<file path="src/rtl/seg7_scan_if.sv">
`default_nettype none
// ============================================================================
// Module   : seg7_scan_if
// Brief    : CPU-side value/load bus and display-pin bundle for seg7_scan.
// Revision : 1.0
// ============================================================================
interface seg7_scan_if #(
    parameter int DIGITS = 2
) ();
    logic [4*DIGITS-1:0] value;
    logic [DIGITS-1:0]   dp_en;
    logic                load;
    logic [6:0]          seg;
    logic                dp;
    logic [DIGITS-1:0]   dig_sel;
    logic                frame_done;

    modport master (
        output value, dp_en, load,
        input  seg, dp, dig_sel, frame_done
    );

    modport slave (
        input  value, dp_en, load,
        output seg, dp, dig_sel, frame_done
    );
endinterface
`default_nettype wire

</file>
<file path="src/rtl/seg7_scan.sv">
`default_nettype none
// ============================================================================
// Module   : seg7_scan
// Brief    : Time-multiplexed hex 7-segment driver with per-slot ghost
//            blanking and tear-free display update at the frame boundary.
// Revision : 1.0
// ============================================================================
module seg7_scan #(
    parameter int DIGITS       = 2,
    parameter int SCAN_BITS    = 7,
    parameter int BLANK_CYCLES = 4,
    parameter int COMMON_ANODE = 0
) (
    input  wire logic   clk,
    input  wire logic   reset_n,
    seg7_scan_if.slave  bus
);

    localparam int                   c_DIG_W    = (DIGITS > 1) ? $clog2(DIGITS) : 1;
    localparam logic [c_DIG_W-1:0]   c_DIG_LAST = c_DIG_W'(DIGITS - 1);
    localparam logic [SCAN_BITS-1:0] c_PRE_LAST = '1;
    localparam logic [SCAN_BITS-1:0] c_BLANK    = SCAN_BITS'(BLANK_CYCLES);
    localparam logic                 c_INV      = (COMMON_ANODE != 0);

    logic [SCAN_BITS-1:0] r_pre;
    logic [c_DIG_W-1:0]   r_dig;
    logic [4*DIGITS-1:0]  r_shadow_val;
    logic [DIGITS-1:0]    r_shadow_dp;
    logic [4*DIGITS-1:0]  r_disp_val;
    logic [DIGITS-1:0]    r_disp_dp;
    logic [6:0]           r_seg;
    logic                 r_dp;
    logic [DIGITS-1:0]    r_dig_sel;
    logic                 r_frame_done;

    logic                 w_pre_wrap;
    logic                 w_boundary;
    logic                 w_blank;
    logic [3:0]           w_nibble;
    logic [6:0]           w_hex;
    logic [6:0]           w_seg_log;
    logic                 w_dp_log;
    logic [DIGITS-1:0]    w_sel_log;

    assign w_pre_wrap = (r_pre == c_PRE_LAST);
    assign w_boundary = w_pre_wrap && (r_dig == c_DIG_LAST);
    assign w_blank    = (r_pre < c_BLANK);
    assign w_nibble   = r_disp_val[{r_dig, 2'b00} +: 4];

    // Logical segment pattern, bit order {g,f,e,d,c,b,a}
    always_comb begin
        w_hex = 7'h00;
        case (w_nibble)
            4'h0: w_hex = 7'h3F;
            4'h1: w_hex = 7'h06;
            4'h2: w_hex = 7'h5B;
            4'h3: w_hex = 7'h4F;
            4'h4: w_hex = 7'h66;
            4'h5: w_hex = 7'h6D;
            4'h6: w_hex = 7'h7D;
            4'h7: w_hex = 7'h07;
            4'h8: w_hex = 7'h7F;
            4'h9: w_hex = 7'h6F;
            4'hA: w_hex = 7'h77;
            4'hB: w_hex = 7'h7C;
            4'hC: w_hex = 7'h39;
            4'hD: w_hex = 7'h5E;
            4'hE: w_hex = 7'h79;
            4'hF: w_hex = 7'h71;
            default: w_hex = 7'h00;
        endcase
    end

    // The leading blank cycles of each slot hide segment ghosting on digit switch
    always_comb begin
        w_seg_log = 7'h00;
        w_dp_log  = 1'b0;
        w_sel_log = '0;
        if (!w_blank) begin
            w_seg_log = w_hex;
            w_dp_log  = r_disp_dp[r_dig];
            w_sel_log = DIGITS'(1) << r_dig;
        end
    end

    always_ff @(posedge clk) begin
        if (!reset_n) begin
            r_pre        <= '0;
            r_dig        <= '0;
            r_shadow_val <= '0;
            r_shadow_dp  <= '0;
            r_disp_val   <= '0;
            r_disp_dp    <= '0;
            r_seg        <= {7{c_INV}};
            r_dp         <= c_INV;
            r_dig_sel    <= {DIGITS{c_INV}};
            r_frame_done <= 1'b0;
        end else begin
            r_pre <= r_pre + 1'b1;
            if (w_pre_wrap) begin
                r_dig <= (r_dig == c_DIG_LAST) ? '0 : r_dig + 1'b1;
            end
            if (bus.load) begin
                r_shadow_val <= bus.value;
                r_shadow_dp  <= bus.dp_en;
            end
            // A load coincident with the boundary bypasses the shadow so it is not lost for a frame
            if (w_boundary) begin
                r_disp_val <= bus.load ? bus.value : r_shadow_val;
                r_disp_dp  <= bus.load ? bus.dp_en : r_shadow_dp;
            end
            r_seg        <= w_seg_log ^ {7{c_INV}};
            r_dp         <= w_dp_log ^ c_INV;
            r_dig_sel    <= w_sel_log ^ {DIGITS{c_INV}};
            r_frame_done <= w_boundary;
        end
    end

    assign bus.seg        = r_seg;
    assign bus.dp         = r_dp;
    assign bus.dig_sel    = r_dig_sel;
    assign bus.frame_done = r_frame_done;

endmodule
`default_nettype wire

</file>
<file path="src/flat_wrapper.sv">
// flat-port wrapper written by rule: the top's interface ports become plain ports
module seg7_scan_flat 
#(
    parameter int DIGITS       = 2,
    parameter int SCAN_BITS    = 7,
    parameter int BLANK_CYCLES = 4,
    parameter int COMMON_ANODE = 0
)
  (clk, reset_n, bus_value, bus_dp_en, bus_load, bus_seg, bus_dp, bus_dig_sel, bus_frame_done);
  seg7_scan_if #(.DIGITS(DIGITS)) bus_i ();
  input  wire logic clk;
  input  wire logic reset_n;
  input wire logic [$bits(bus_i.value)-1:0] bus_value;
  input wire logic [$bits(bus_i.dp_en)-1:0] bus_dp_en;
  input wire logic [$bits(bus_i.load)-1:0] bus_load;
  output wire logic [$bits(bus_i.seg)-1:0] bus_seg;
  output wire logic [$bits(bus_i.dp)-1:0] bus_dp;
  output wire logic [$bits(bus_i.dig_sel)-1:0] bus_dig_sel;
  output wire logic [$bits(bus_i.frame_done)-1:0] bus_frame_done;
  assign bus_i.value = bus_value;
  assign bus_i.dp_en = bus_dp_en;
  assign bus_i.load = bus_load;
  assign bus_seg = bus_i.seg;
  assign bus_dp = bus_i.dp;
  assign bus_dig_sel = bus_i.dig_sel;
  assign bus_frame_done = bus_i.frame_done;
  seg7_scan #(.DIGITS(DIGITS), .SCAN_BITS(SCAN_BITS), .BLANK_CYCLES(BLANK_CYCLES), .COMMON_ANODE(COMMON_ANODE)) u_core (.clk(clk), .reset_n(reset_n), .bus(bus_i));
endmodule
</file>
<file path="config.mk">
export PLATFORM = ihp-sg13g2
export DESIGN_NAME = seg7_scan_flat
export DESIGN_NICKNAME = d
export VERILOG_FILES = /design/src/rtl/seg7_scan_if.sv /design/src/rtl/seg7_scan.sv /design/src/flat_wrapper.sv
export SDC_FILE = /design/constraint.sdc
export NUM_CORES = 1
export LEC_CHECK = 0
export ABC_AREA = 1
export BUFFER_PORTS_ARGS = -buffer_cell sg13g2_buf_1
export CORE_MARGIN = 35
export CORE_UTILIZATION = 55
export CTS_BUF_LIST = sg13g2_buf_8
export DETAILED_ROUTE_END_ITERATION = 16
export PLACE_DENSITY = 0.88
export SLEW_MARGIN = 40
export SYNTH_ARGS = -nofsm -noshare
export SYNTH_HDL_FRONTEND = slang
export SYNTH_SLANG_ARGS = --single-unit
</file>
<file path="constraint.sdc">
create_clock -name clk -period 1.27 [get_ports clk]
set_clock_uncertainty 0.2 [all_clocks]
set_input_delay 0.254 -clock clk [delete_from_list [all_inputs] [get_ports clk]]
set_output_delay 0.254 -clock clk [all_outputs]
set_load 0.02 [all_outputs]
</file>
==> results list, run 1 <==
- Run status: finished, final reports clean
- Data required, critical path: 1.11 ns
- Kind of critical path: flip-flop to flip-flop
* Dominant cell type by count on the critical path: sg13g2_nor3_2
- The path class of the tightest hold or removal check is flip-flop to flip-flop.
- Of the available clock period, the critical path in the final layout requires 99.1%.
* Hold violation total from the final report: 0
- The worst-case IR drop observed on VDD is roughly 10000 uV.
* Number of design rule violations left after detail routing: 0
* Combined area of all synthesized cells: 3180 um^2
* TritonCTS buffer count: 9
- At the end of routability-driven placement, the weighted congestion stood at roughly 0.48.
- Summing all non-filler instances in the final layout gives an area of approximately 4000 um^2.
* Gr usage total: 3.23%
- Antenna diode count: 0
- Compound-Gate Fraction of Synth Area: 7.14%
- Internal power: 2.26 mW
* Metal3 routed wirelength: 2200 um
- Once detailed placement completed, the half-perimeter wirelength came to approximately 3800 um.
- Dividing the detail-routed wire length by the instance count gives 17.8 um.
- The routed design could run at a clock period as short as 1.26 ns.
- Once the floorplan was initialized, standard cells occupied 58.3% of the core.
- Sequential fraction of the synthesis area: 60.1%
- Routed wire length on Metal4: ~230 um
- Cell-by-cell trace of the critical path: nand3_1, nor3_2, nand2_2, nor3_2, buf_8, nor2_2, a21oi_1
- Area after DPL: 3720 um^2
- ANT nets after route: 0
- Fraction of power consumed by sequential logic: 65.0%
* Metal3 Use GR: 5.27%
* Number of maximum-capacitance constraint violations: 0
- Clock power share: 31.4%
* Pins over their slew limit: 0
* Wire length reported by the detailed router: 4980 um
* Cell with the largest stage delay on the worst path: sg13g2_dfrbpq_2
- Total number of nets in the final design: 294
- Number of max-fanout violations in the final report: 0
* Vias after detailed routing: between 1000 and 1500
- Setup repair after global routing could not meet its margin everywhere.
- Critical path's largest stage delay: 0.19 ns
- Setup crit start: u_core.r_pre[2]
- The first detailed-routing pass took 4 iterations.
* Xor/xnor share of the synthesized area: 0%
- The area growth from synthesis to layout is 28.3%.
- Root Driver: sg13g2_buf_8
- Metal2 wire length: 2560 um
* #FFs+latches synth: 39
* Highest-utilization routing layer at the global route stage: Metal2
- Cells with a size suffix above 1 make up 13.9% of the layout.
* Clock Pin Slew Worst Setup and Hold Paths: 0.03 ns
- After global routing the overflow that remains totals 0.
- Post-synthesis mux area share: around 3.4%
- At the worst endpoint, the arrival time is 1.10 ns.
- Critical register-to-register path startpoint: u_core.r_pre[2]
* Switching share of total power: approximately 14%
- The first routing iteration left 64 violations.
* Chip width: 146 um
- Die Y: 146 um
* Static leakage: 111 nW
* Count of yosys warnings during synthesis: 1
- Slew of the pin with the lowest slew margin: roughly 0.18 ns
- In this run the power density over the cells is about 650 nW/um^2.
* Clock tree from TritonCTS: built
* Maximum number of pins on one net before global-route repair: 9
- Tap insertion was completed with 0 tapcells.
- Number of core rows: 19
- Per report_power, the combinational group accounts for 3.6% of the total.
- Switching Power: ~0.37 mW
* Count of buffers inserted at the top-level ports: 23
- In the global route stage, Metal2 resource usage came out at under 10%.
- In this run the worst path has a maximum fanout of 8.
- Total placed cells including tap cells: 266
- Headroom to the max-slew limit came out at 92.9%.
- The first global-routing pass estimated 7710 um of wire.
* GR Metal4 Demand/Resource: 0%
- In this run the deepest clock path goes through 2 buffers.
* Final setup violating endpoints: 0
- DR vias/cell: 4.99
- Number of antenna violations at the first check in global routing: 0
- In this run the most critical hold path is launched from u_core.r_pre[0].
- Total number of H-tree levels: 3
* Number of distinct standard cells referenced by the synthesized netlist: 19
- At the end of the flow the core is filled with cells to 74.8%.
- The clock net in this run drives a total of 39 sinks.
- Counting cells, the worst reg-to-reg path comes to 7.
- Largest family of logic cells by synthesized area: simple AND/OR/NAND/NOR gates
- Along the worst hold path, the cell count comes to 1.
- The via count of the first global-routing pass was 1352.
* Synthesized area per cell: approximately 16 um^2
- Mapped Cells: 195
- Summing the areas of all and, or, nand and nor instances in the mapped netlist gives 23.2% of the synthesized area.
- The worst setup path is launched from a flip-flop.
* Clock latency on the worst-skew pair: 0.17 ns
- Max Fclk: 794 MHz
* Die area: 21300 um^2
- The region available for standard cell placement spans approximately 5400 um^2.
* IO Pins: 24
- The worst setup path is captured at a flip-flop.
- The count of cells in the finished layout, fillers not included, comes to 280.
[per-stage QoR]
| stage | setup WS, ns | hold slack [ns] | total power, mW | TNS [ns] |
|---|---|---|---|---|
| 2_1_floorplan | 0.109 | 0.0601 | 1.78 | 0 |
| 3_3_place_gp | 0.0947 | 0.0698 | 1.81 | 0 |
| 3_5_place_dp | 0.0123 | 0.0767 | 1.81 | 0 |
| 4_1_cts | 0.0197 | 0.0734 | 2.64 | 0 |
| 5_1_grt | -0.0683 | 0.0958 | 2.71 | -0.410 |
| 6_report | 0.0108 | 0.0762 | 2.63 | 0 |
[registers in the layout, summed over array words and instances, names as in the netlist]
register / flops
u_core.bus.dig_sel: 2
u_core.r_shadow_dp: 2
u_core.r_disp_dp: 2
u_core.bus.dp: 1
u_core.bus.seg: 7
u_core.r_disp_val: 8
u_core.r_shadow_val: 8
u_core.r_pre: 7
u_core.r_dig: 1
u_core.bus.frame_done: 1
[final timing paths]
path                           to  slack (ns)
min reg2reg       u_core.r_pre[0]        0.08
max reg2reg  u_core.r_disp_val[3]        0.01
min               u_core.r_pre[0]        0.08
max          u_core.r_disp_val[3]        0.01
[critical path: cells and delay by family, from the launching register on]
| kind | cells | cell delay, ns |
|---|---|---|
| AND/OR/NAND/NOR | 5 | 0.55 |
| AO/OA/AOI/OAI | 1 | 0.06 |
| buffers and inverters | 1 | 0.12 |
| flip-flops | 1 | 0.19 |
[cell usage in the layout, fill, tap and decap left out, types with 2 or more instances in the layout]
cell,instances
sg13g2_mux2_1,6
sg13g2_nor2_1,26
sg13g2_nand2_2,2
sg13g2_dfrbpq_2,4
sg13g2_nand2b_1,5
sg13g2_dfrbpq_1,35
sg13g2_inv_1,28
sg13g2_buf_8,12
sg13g2_nand3_1,5
sg13g2_tiehi,39
sg13g2_nor3_1,9
sg13g2_buf_1,37
sg13g2_nor3_2,2
sg13g2_o21ai_1,5
sg13g2_a21oi_2,6
sg13g2_nand2_1,29
sg13g2_a21oi_1,14
sg13g2_nor2_2,10
[cells by family after synthesis]
logic type	Yosys count
flip-flops	39
buffers and inverters	32
AO/OA/AOI/OAI	25
multiplexers	6
AND/OR/NAND/NOR	92
other	1
[timing repair]
item | CTS | global route
hold endpoints to repair | 0 | 0
cloned | 0 | 0
pin swaps | 1 | 6
resized for setup | 1 | 23
hold buffers | 0 | 0
setup buffers | 1 | 3
endpoints found under the setup margin | 2 | 13
[layout make-up]
type / count / area [um^2]
clock buffer: 9 / 212
clock inverter: 1 / 5.44
fill: 233 / 1370
inverter: 28 / 154
multi-input combinational: 123 / 1150
sequential: 39 / 1920
tie: 39 / 283
timing repair buffer: 41 / 348
[layer usage]
metal,part of all wire [%],up-vias
Metal5,0,-
Metal4,4.5,0
Metal3,44,37
Metal2,51,579
Metal1,-,780
[synthesized netlist by cell type]
cell type	count	area share, %
sg13g2_and2_1	1	0.29
sg13g2_nor2_1	36	8.2
sg13g2_a21oi_1	20	5.7
sg13g2_nand3_1	5	1.4
sg13g2_nand2_1	29	6.6
sg13g2_nand2_2	2	0.69
sg13g2_nand2b_1	5	1.4
sg13g2_mux2_1	6	3.4
sg13g2_nor3_2	2	1.0
sg13g2_inv_1	28	4.8
sg13g2_dfrbpq_1	39	60
sg13g2_buf_2	2	0.57
sg13g2_nor2b_1	1	0.29
sg13g2_nand4_1	1	0.34
sg13g2_tiehi	1	0.23
sg13g2_buf_1	2	0.46
sg13g2_nor3_1	9	2.6
sg13g2_nor4_1	1	0.34
sg13g2_o21ai_1	5	1.4
[power by group through the flow]
stage	Clock [mW]	Combinational, mW	Sequential, mW
finish	0.825	0.0957	1.71
detailed placement	0	0.0890	1.72
global route	0.886	0.109	1.71
CTS	0.844	0.0901	1.71
global placement	0	0.0875	1.72
floorplan	0	0.0545	1.72
No activity file was read; power rests on OpenSTA's default activity.
==> inputs of run 2 (changes only) <==
--- a/config.mk
+++ b/config.mk
@@ -8,10 +8,10 @@
 export ABC_AREA = 1
 export BUFFER_PORTS_ARGS = -buffer_cell sg13g2_buf_1
 export CORE_MARGIN = 35
-export CORE_UTILIZATION = 55
+export CORE_UTILIZATION = 58
 export CTS_BUF_LIST = sg13g2_buf_8
 export DETAILED_ROUTE_END_ITERATION = 16
-export PLACE_DENSITY = 0.88
+export PLACE_DENSITY = 0.92
 export SLEW_MARGIN = 40
 export SYNTH_ARGS = -nofsm -noshare
 export SYNTH_HDL_FRONTEND = slang
==> constraint.sdc (replaced) <==
create_clock -name clk -period 1.27 [get_ports clk]
set_clock_uncertainty 0.2 [all_clocks]
set_input_delay 0.254 -clock clk [delete_from_list [all_inputs] [get_ports clk]]
set_output_delay 0.254 -clock clk [all_outputs]
set_load 0.01 [all_outputs]
==> results list, run 2 (synthesis results as in run 1) <==
- Run status: finished, final reports clean
- Cell count of the worst reg-to-reg path: 7 (unchanged)
- Setup slack of the most critical reg-to-reg path: 0.03 ns (+0.02 ns)
- Pins over their slew limit: 0 (unchanged)
- The leakage power total was 86.5 nW (-22%).
- Slew of the pin with the lowest slew margin: 0.178 ns (+0.000324 ns)
- Number of maximum-capacitance constraint violations: 0 (unchanged)
* Reg-to-reg endpoint: u_core.r_disp_val[5]
- The worst setup timing slack at the placement stage is -0.0162 ns (-0.0285 ns).
* Tcrit/Tclk final: 97.5% (-1.6 points)
* Arrival @ worst endpoint: 1.08 ns (-0.02 ns)
* Antenna diode count: 0 (unchanged)
* Iter 0 DRT Violations: 69 (+7.8%)
* Number of antenna violations at the first check in global routing: 0 (unchanged)
- Drt pass-1 iters: 4 (unchanged)
- The share of power burned in combinational logic came to 3.4% (-0.2 points).
* TritonCTS buffer count: 9 (unchanged)
- The critical path is of the flip-flop to flip-flop type.
* Post-detailed-placement half-perimeter wirelength: 3860 um (+2.1%)
- Final setup violating endpoints: 0 (unchanged)
- Most frequent standard cell in the layout excluding fill and tap cells: sg13g2_tiehi
- The final layout net count is 290 (-1.4%).
- Area after DPL: 3680 um^2 (-1.2%)
- The part of the total power dissipated in the clock network was 31.2% (-0.2 points).
- The H-tree depth reported by CTS is 3 (unchanged).
- Gr usage total: 3.38% (+0.15 points)
* Initial core utilization: 63.2% (+4.8 points)
* Die area: 20700 um^2 (-2.7%)
* Hold Path Class: flip-flop to flip-flop
- Final instance area: 3990 um^2 (-2.1%)
* Fin crit period: 1.24 ns (-0.0204 ns)
* Critical path endpoint category: flip-flop
- Count of hold-fix buffers inserted at cts: 0 (unchanged)
- Critical register-to-register path startpoint: u_core.r_pre[2]
- The first-pass GRT wire length came to 7940 um (+3.0%).
- Wire length reported by the detailed router: 5230 um (+5.0%)
* RSZ-0062 raised after global routing: true
- The final count of hold timing violations came to 0 (unchanged).
- Core area: 5030 um^2 (-7.7%)
- Tapcells inserted: 0 (unchanged)
* Final weighted congestion of routability-driven global placement: 0.496 (+2.7%)
- Chip width: 144 um (-1.4%)
- The ratio of routed vias to standard cells was 5.00 (+0.29%).
- Clock latency on the worst-skew pair: 0.17 ns (about the same)
* Maximum number of pins on one net before global-route repair: 9 (unchanged)
* Multi-input gate area in the final layout: 1100 um^2 (-4.4%)
- The largest registers in the layout are u_core.r_disp_val: 8 flops, u_core.r_shadow_val: 8 flops.
- From synthesis to final layout, the design area changed by 25.5%.
* Clock Pin Slew Worst Setup and Hold Paths: 0.03 ns (about the same)
* Routed len/inst: 19.0 um (+6.5%)
- Max Fclk: 807 MHz (+1.6%)
* Data required, critical path: 1.11 ns (about the same)
* Maximum fanout along the worst path: 8 (unchanged)
* Final Power: 2.62 mW (-0.58%)
- The internal portion of total power was 2.26 mW (-0.17%).
- The number of vias in the routed layout is 1380 (-1.1%).
- Total global routing overflow: 0 (unchanged)
* Switching Power: 0.357 mW (-3.1%)
* Count of buffers inserted at the top-level ports: 23 (unchanged)
* Max Root-Sink Buffers: 2 (unchanged)
- Startpoint kind of the worst setup timing path: flip-flop
- The final worst slack was 0.0312 ns (+0.0204 ns).
* Sequential Area: 1920 um^2 (unchanged)
- Setup TNS: 0 ns (unchanged)
* Worst Min Path Start: u_core.r_pre[0]
- The proportion of layout cells with a drive suffix above 1 was 10.5% (-3.4 points).
- Depth of the worst hold-timing path: 1 (unchanged)
- Via count of the first global-routing pass: 1365 (+0.96%)
* Worst Hold Endpoint: u_core.r_pre[0]
* Fraction of power consumed by sequential logic: 65.4% (+0.4 points)
- The vertical die dimension came to 144 um (-1.4%).
* IO Pins: 24 (unchanged)
* Fillers: 216 (-7.3%)
- TritonCTS built the clock tree.
- Highest-count cells in the layout ignoring fill and taps: sg13g2_tiehi (39), sg13g2_nor2_1 (35), sg13g2_dfrbpq_1 (35)
* Power density over cell area: 656 nW/um^2 (+1.6%)
* Number of max-fanout violations in the final report: 0 (unchanged)
* Sink Count: 39 (unchanged)
* Number of core rows: 18 (-1)
* ANT nets after route: 0 (unchanged)
* Normalized max-slew margin: 92.9% (about the same)
- The tree is rooted in a sg13g2_buf_8.
- Switching share of total power: 13.7% (-0.36 points)
* Number of design rule violations left after detail routing: 0 (unchanged)
- The maximum vdd drop is 8210 uV (-19%).
[run 2: power groups by stage]
stage | combinational, mW | sequential [mW] | clock [mW]
floorplan | 0.0545 | 1.72 | 0
global placement | 0.0808 | 1.72 | 0
detailed placement | 0.0832 | 1.72 | 0
CTS | 0.0846 | 1.71 | 0.828
global route | 0.102 | 1.71 | 0.873
finish | 0.0887 | 1.71 | 0.816
[run 2: stage by stage]
| stage | instances | utilization, % | hold WS (ns) |
|---|---|---|---|
| after CTS | 272 | 77.7 | 0.0756 |
| after floorplan | 233 | - | 0.0601 |
| after global routing | 276 | 79.3 | 0.0823 |
| after detailed placement | 261 | 73.2 | 0.0836 |
| final | 276 | 79.3 | 0.0732 |
| after global placement | 261 | 73.2 | 0.0722 |
[run 2: final cells by class]
class	count	share of cell area (%)
Clock buffer	9	5.32
Clock inverter	1	0.136
Multi-Input combinational cell	123	27.7
Tie cell	39	7.10
Timing Repair Buffer	37	7.83
Inverter	28	3.87
Sequential cell	39	48.1
[run 2: timing repair]
action | 4_1_cts | 5_1_grt
setup endpoints to repair | 9 | 17
setup buffers | 1 | 4
pin swaps | 1 | 4
resized for setup | 0 | 13
[run 2: how the worst max path moves through the flow]
stage / startpoint / endpoint / cells past startpoint
5_1_grt: u_core.r_pre[2] / u_core.r_disp_val[5] / 7
3_5_place_dp: u_core.r_pre[0] / u_core.r_disp_val[1] / 6
6_report: u_core.r_pre[2] / u_core.r_disp_val[5] / 7
3_3_place_gp: u_core.r_pre[0] / u_core.r_disp_val[2] / 6
2_1_floorplan: u_core.r_pre[0] / u_core.r_disp_dp[0] / 6
4_1_cts: u_core.r_pre[0] / u_core.r_disp_val[7] / 7
[run 2: worst max-delay path, cell delays in order (launching register included)]
cell and delay [ns]:
sg13g2_dfrbpq_2 0.20, sg13g2_nand3_1 0.12, sg13g2_nor3_2 0.15, sg13g2_nand2_2 0.09, sg13g2_nor3_2 0.13, sg13g2_buf_8 0.12
sg13g2_nor2_1 0.04, sg13g2_a21oi_1 0.07
[run 2: routing by layer]
metal	vias up	GRT usage, %	wire [um]
Metal4	0	0	186
Metal2	575	7.66	2650
Metal1	771	-	-
Metal3	34	6.01	2390
Metal5	-	0	0
==> inputs of run 3 (changes only) <==
--- a/config.mk
+++ b/config.mk
@@ -7,7 +7,6 @@
 export LEC_CHECK = 0
 export ABC_AREA = 1
 export BUFFER_PORTS_ARGS = -buffer_cell sg13g2_buf_1
-export CORE_MARGIN = 35
 export CORE_UTILIZATION = 58
 export CTS_BUF_LIST = sg13g2_buf_8
 export DETAILED_ROUTE_END_ITERATION = 16
==> results list, run 3 (synthesis results as in run 1) <==
- The tree is rooted in a sg13g2_buf_8.
* Most frequent standard cell in the layout excluding fill and tap cells: sg13g2_tiehi
* Switching Power: 0.357 mW (about the same)
- Tapcells inserted: 0 (unchanged)
- Metal3 Use GR: 8.32% (+2.3 points)
- Data required, critical path: 1.11 ns (about the same)
- Highest-utilization routing layer at the global route stage: Metal2
- In the final layout, the registers with the most flip-flops are u_core.r_disp_val: 8 flops, u_core.r_shadow_val: 8 flops.
- The count of final max-slew check failures is 0 (unchanged).
- The die footprint was 11900 um^2 (-43%).
- The max-slew headroom at the worst pin came to 92.4% (-0.47 points).
* Number of antenna violations at the first check in global routing: 0 (unchanged)
- Run status: finished, final reports clean
* Via count of the first global-routing pass: 1356 (-0.66%)
* TritonCTS buffer count: 9 (unchanged)
- Static leakage: 103 nW (+19%)
- Hold Path Class: flip-flop to flip-flop
- Gr usage total: 5.87% (+2.5 points)
* Maximum number of pins on one net before global-route repair: 9 (unchanged)
* Count of buffers inserted at the top-level ports: 23 (unchanged)
* Antenna diode count: 0 (unchanged)
- Area growth from synthesis to final layout: 25.8%
- The DRC violation total after the first TritonRoute iteration was 88 (+28%).
- The instance count after placement with tap cells included came to 264 (+1.1%).
- DR vias/cell: 5.14 (+2.8%)
- Final Power: 2.62 mW (about the same)
* Kind of critical path: flip-flop to flip-flop
- The worst path arrival time was 1.11 ns (+0.03 ns).
- Number of core rows: 19 (+1)
- The Metal2 track demand over resource in global routing came to 16.3% (+8.6 points).
- Die Y: 109 um (-24%)
- The post-route antenna net violation count is 0 (unchanged).
* Wire length reported by the detailed router: 4940 um (-5.6%)
* Clock Pin Slew Worst Setup and Hold Paths: 0.03 ns (about the same)
- Sink Count: 39 (unchanged)
* Routed len/inst: 17.8 um (-5.9%)
- The switching power as a share of total power came to 13.7% (about the same).
- Critical path endpoint category: flip-flop
- STA classifies the critical path startpoint as a flip-flop.
- Max Fclk: 792 MHz (-1.9%)
- The max-cap violation count came to 0 (unchanged).
- The slew at the pin closest to its max-slew limit was 0.190 ns (+0.0119 ns).
- Fillers: 229 (+6.0%)
- Final setup violating endpoints: 0 (unchanged)
* Total global routing overflow: 0 (unchanged)
- Clock latency on the worst-skew pair: 0.17 ns (about the same)
- IO Pins: 24 (unchanged)
- Drt pass-1 iters: 4 (unchanged)
* Chip width: 109 um (-24%)
- The max-fanout violation count was 0 (unchanged).
- Combinational share of power: 3.4% (about the same)
- The number of cells in the finished layout apart from fillers was 277 (+0.36%).
- Clock tree from TritonCTS: built
- Hold violation total from the final report: 0 (unchanged)
- Highest-count cells in the layout ignoring fill and taps: sg13g2_tiehi (39), sg13g2_dfrbpq_1 (36), sg13g2_nor2_1 (33)
* Final weighted congestion of routability-driven global placement: 0.473 (-4.5%)
- Power density over cell area: 655 nW/um^2 (-0.21%)
- The number of buffers on the longest clock path came to 2 (unchanged).
- Fraction of power consumed by sequential logic: 65.4% (about the same)
- Tcrit/Tclk final: 99.5% (+1.9 points)
- Wire length of the first global-routing pass: 7730 um (-2.7%)
- Internal power: 2.26 mW (about the same)
- Vias after detailed routing: 1424 (+3.2%)
- The time the worst path needs with I/O delays and setup came to 1.26 ns (+0.0245 ns).
- Share of cells above drive strength 1: 11.2% (+0.68 points)
- Post-detailed-placement half-perimeter wirelength: 3550 um (-7.9%)
* Initial core utilization: 60.2% (-2.9 points)
- The placeable core area was 5270 um^2 (+4.9%).
- The DRC violation count after routing was 0 (unchanged).
- The biggest fanout along the worst timing path is 8 (unchanged).
- GR Metal4 Demand/Resource: 0% (unchanged)
* Max IR drop VDD: 5480 uV (-33%)
- Total number of H-tree levels: 3 (unchanged)
- RSZ-0062 raised after global routing: true
* Clock power share: 31.2% (about the same)
- Total number of nets in the final design: 291 (+0.34%)
## run 3: final timing paths
path                    from                   end  slack, ns  cells after the start
min reg2reg  u_core.r_pre[0]       u_core.r_pre[0]       0.07                      1
max          u_core.r_pre[2]  u_core.r_disp_val[5]      0.007                      7
min          u_core.r_pre[0]       u_core.r_pre[0]       0.07                      1
max reg2reg  u_core.r_pre[2]  u_core.r_disp_val[5]      0.007                      7
## run 3: power by group through the flow
stage	registers, mW	clock network (mW)	logic, mW
floorplan	1.72	0	0.0545
global placement	1.72	0	0.0810
detailed placement	1.72	0	0.0838
CTS	1.71	0.833	0.0859
global route	1.71	0.872	0.101
finish	1.71	0.817	0.0889
## run 3: layer usage
layer	wire [um]	vias to the layer above
Metal1	-	772
Metal2	2720	608
Metal5	0	-
Metal3	1990	44
Metal4	236	0
## run 3: worst max-delay path: stages (launching register included)
cell and delay [ns]:
sg13g2_dfrbpq_2 0.19, sg13g2_nand3_1 0.13, sg13g2_nor3_2 0.17, sg13g2_nand2_2 0.10
sg13g2_nor3_2 0.14, sg13g2_buf_8 0.11, sg13g2_nor2_1 0.04, sg13g2_a21oi_1 0.06
## run 3: stage by stage
step	hold slack, ns	worst slack [ns]	cell area, um^2	setup TNS, ns	utilization (%)
5_1_grt	0.0773	-0.0842	4000	-0.781	75.7
2_1_floorplan	0.0601	0.109	3450	0	-
3_5_place_dp	0.0793	0.0356	3700	0	70.2
3_3_place_gp	0.0701	0.0858	3700	0	70.2
4_1_cts	0.0771	0.0154	3920	0	74.3
6_report	0.0716	0.00667	4000	0	75.7
## run 3: final cells by class
class / instances / area (um^2) / area share [%]
tie: 39 / 283 / 7.08
inverter: 28 / 154 / 3.86
sequential: 39 / 1920 / 48.0
clock buffer: 9 / 212 / 5.31
timing repair buffer: 38 / 318 / 7.95
multi-input combinational: 123 / 1110 / 27.7
clock inverter: 1 / 5.44 / 0.136
## run 3: timing repair
| item | 4_1_cts | 5_1_grt |
|---|---|---|
| hold buffers | 0 | 0 |
| setup buffers | 0 | 3 |
| resized for setup | 0 | 13 |
| setup endpoints to repair | 0 | 17 |
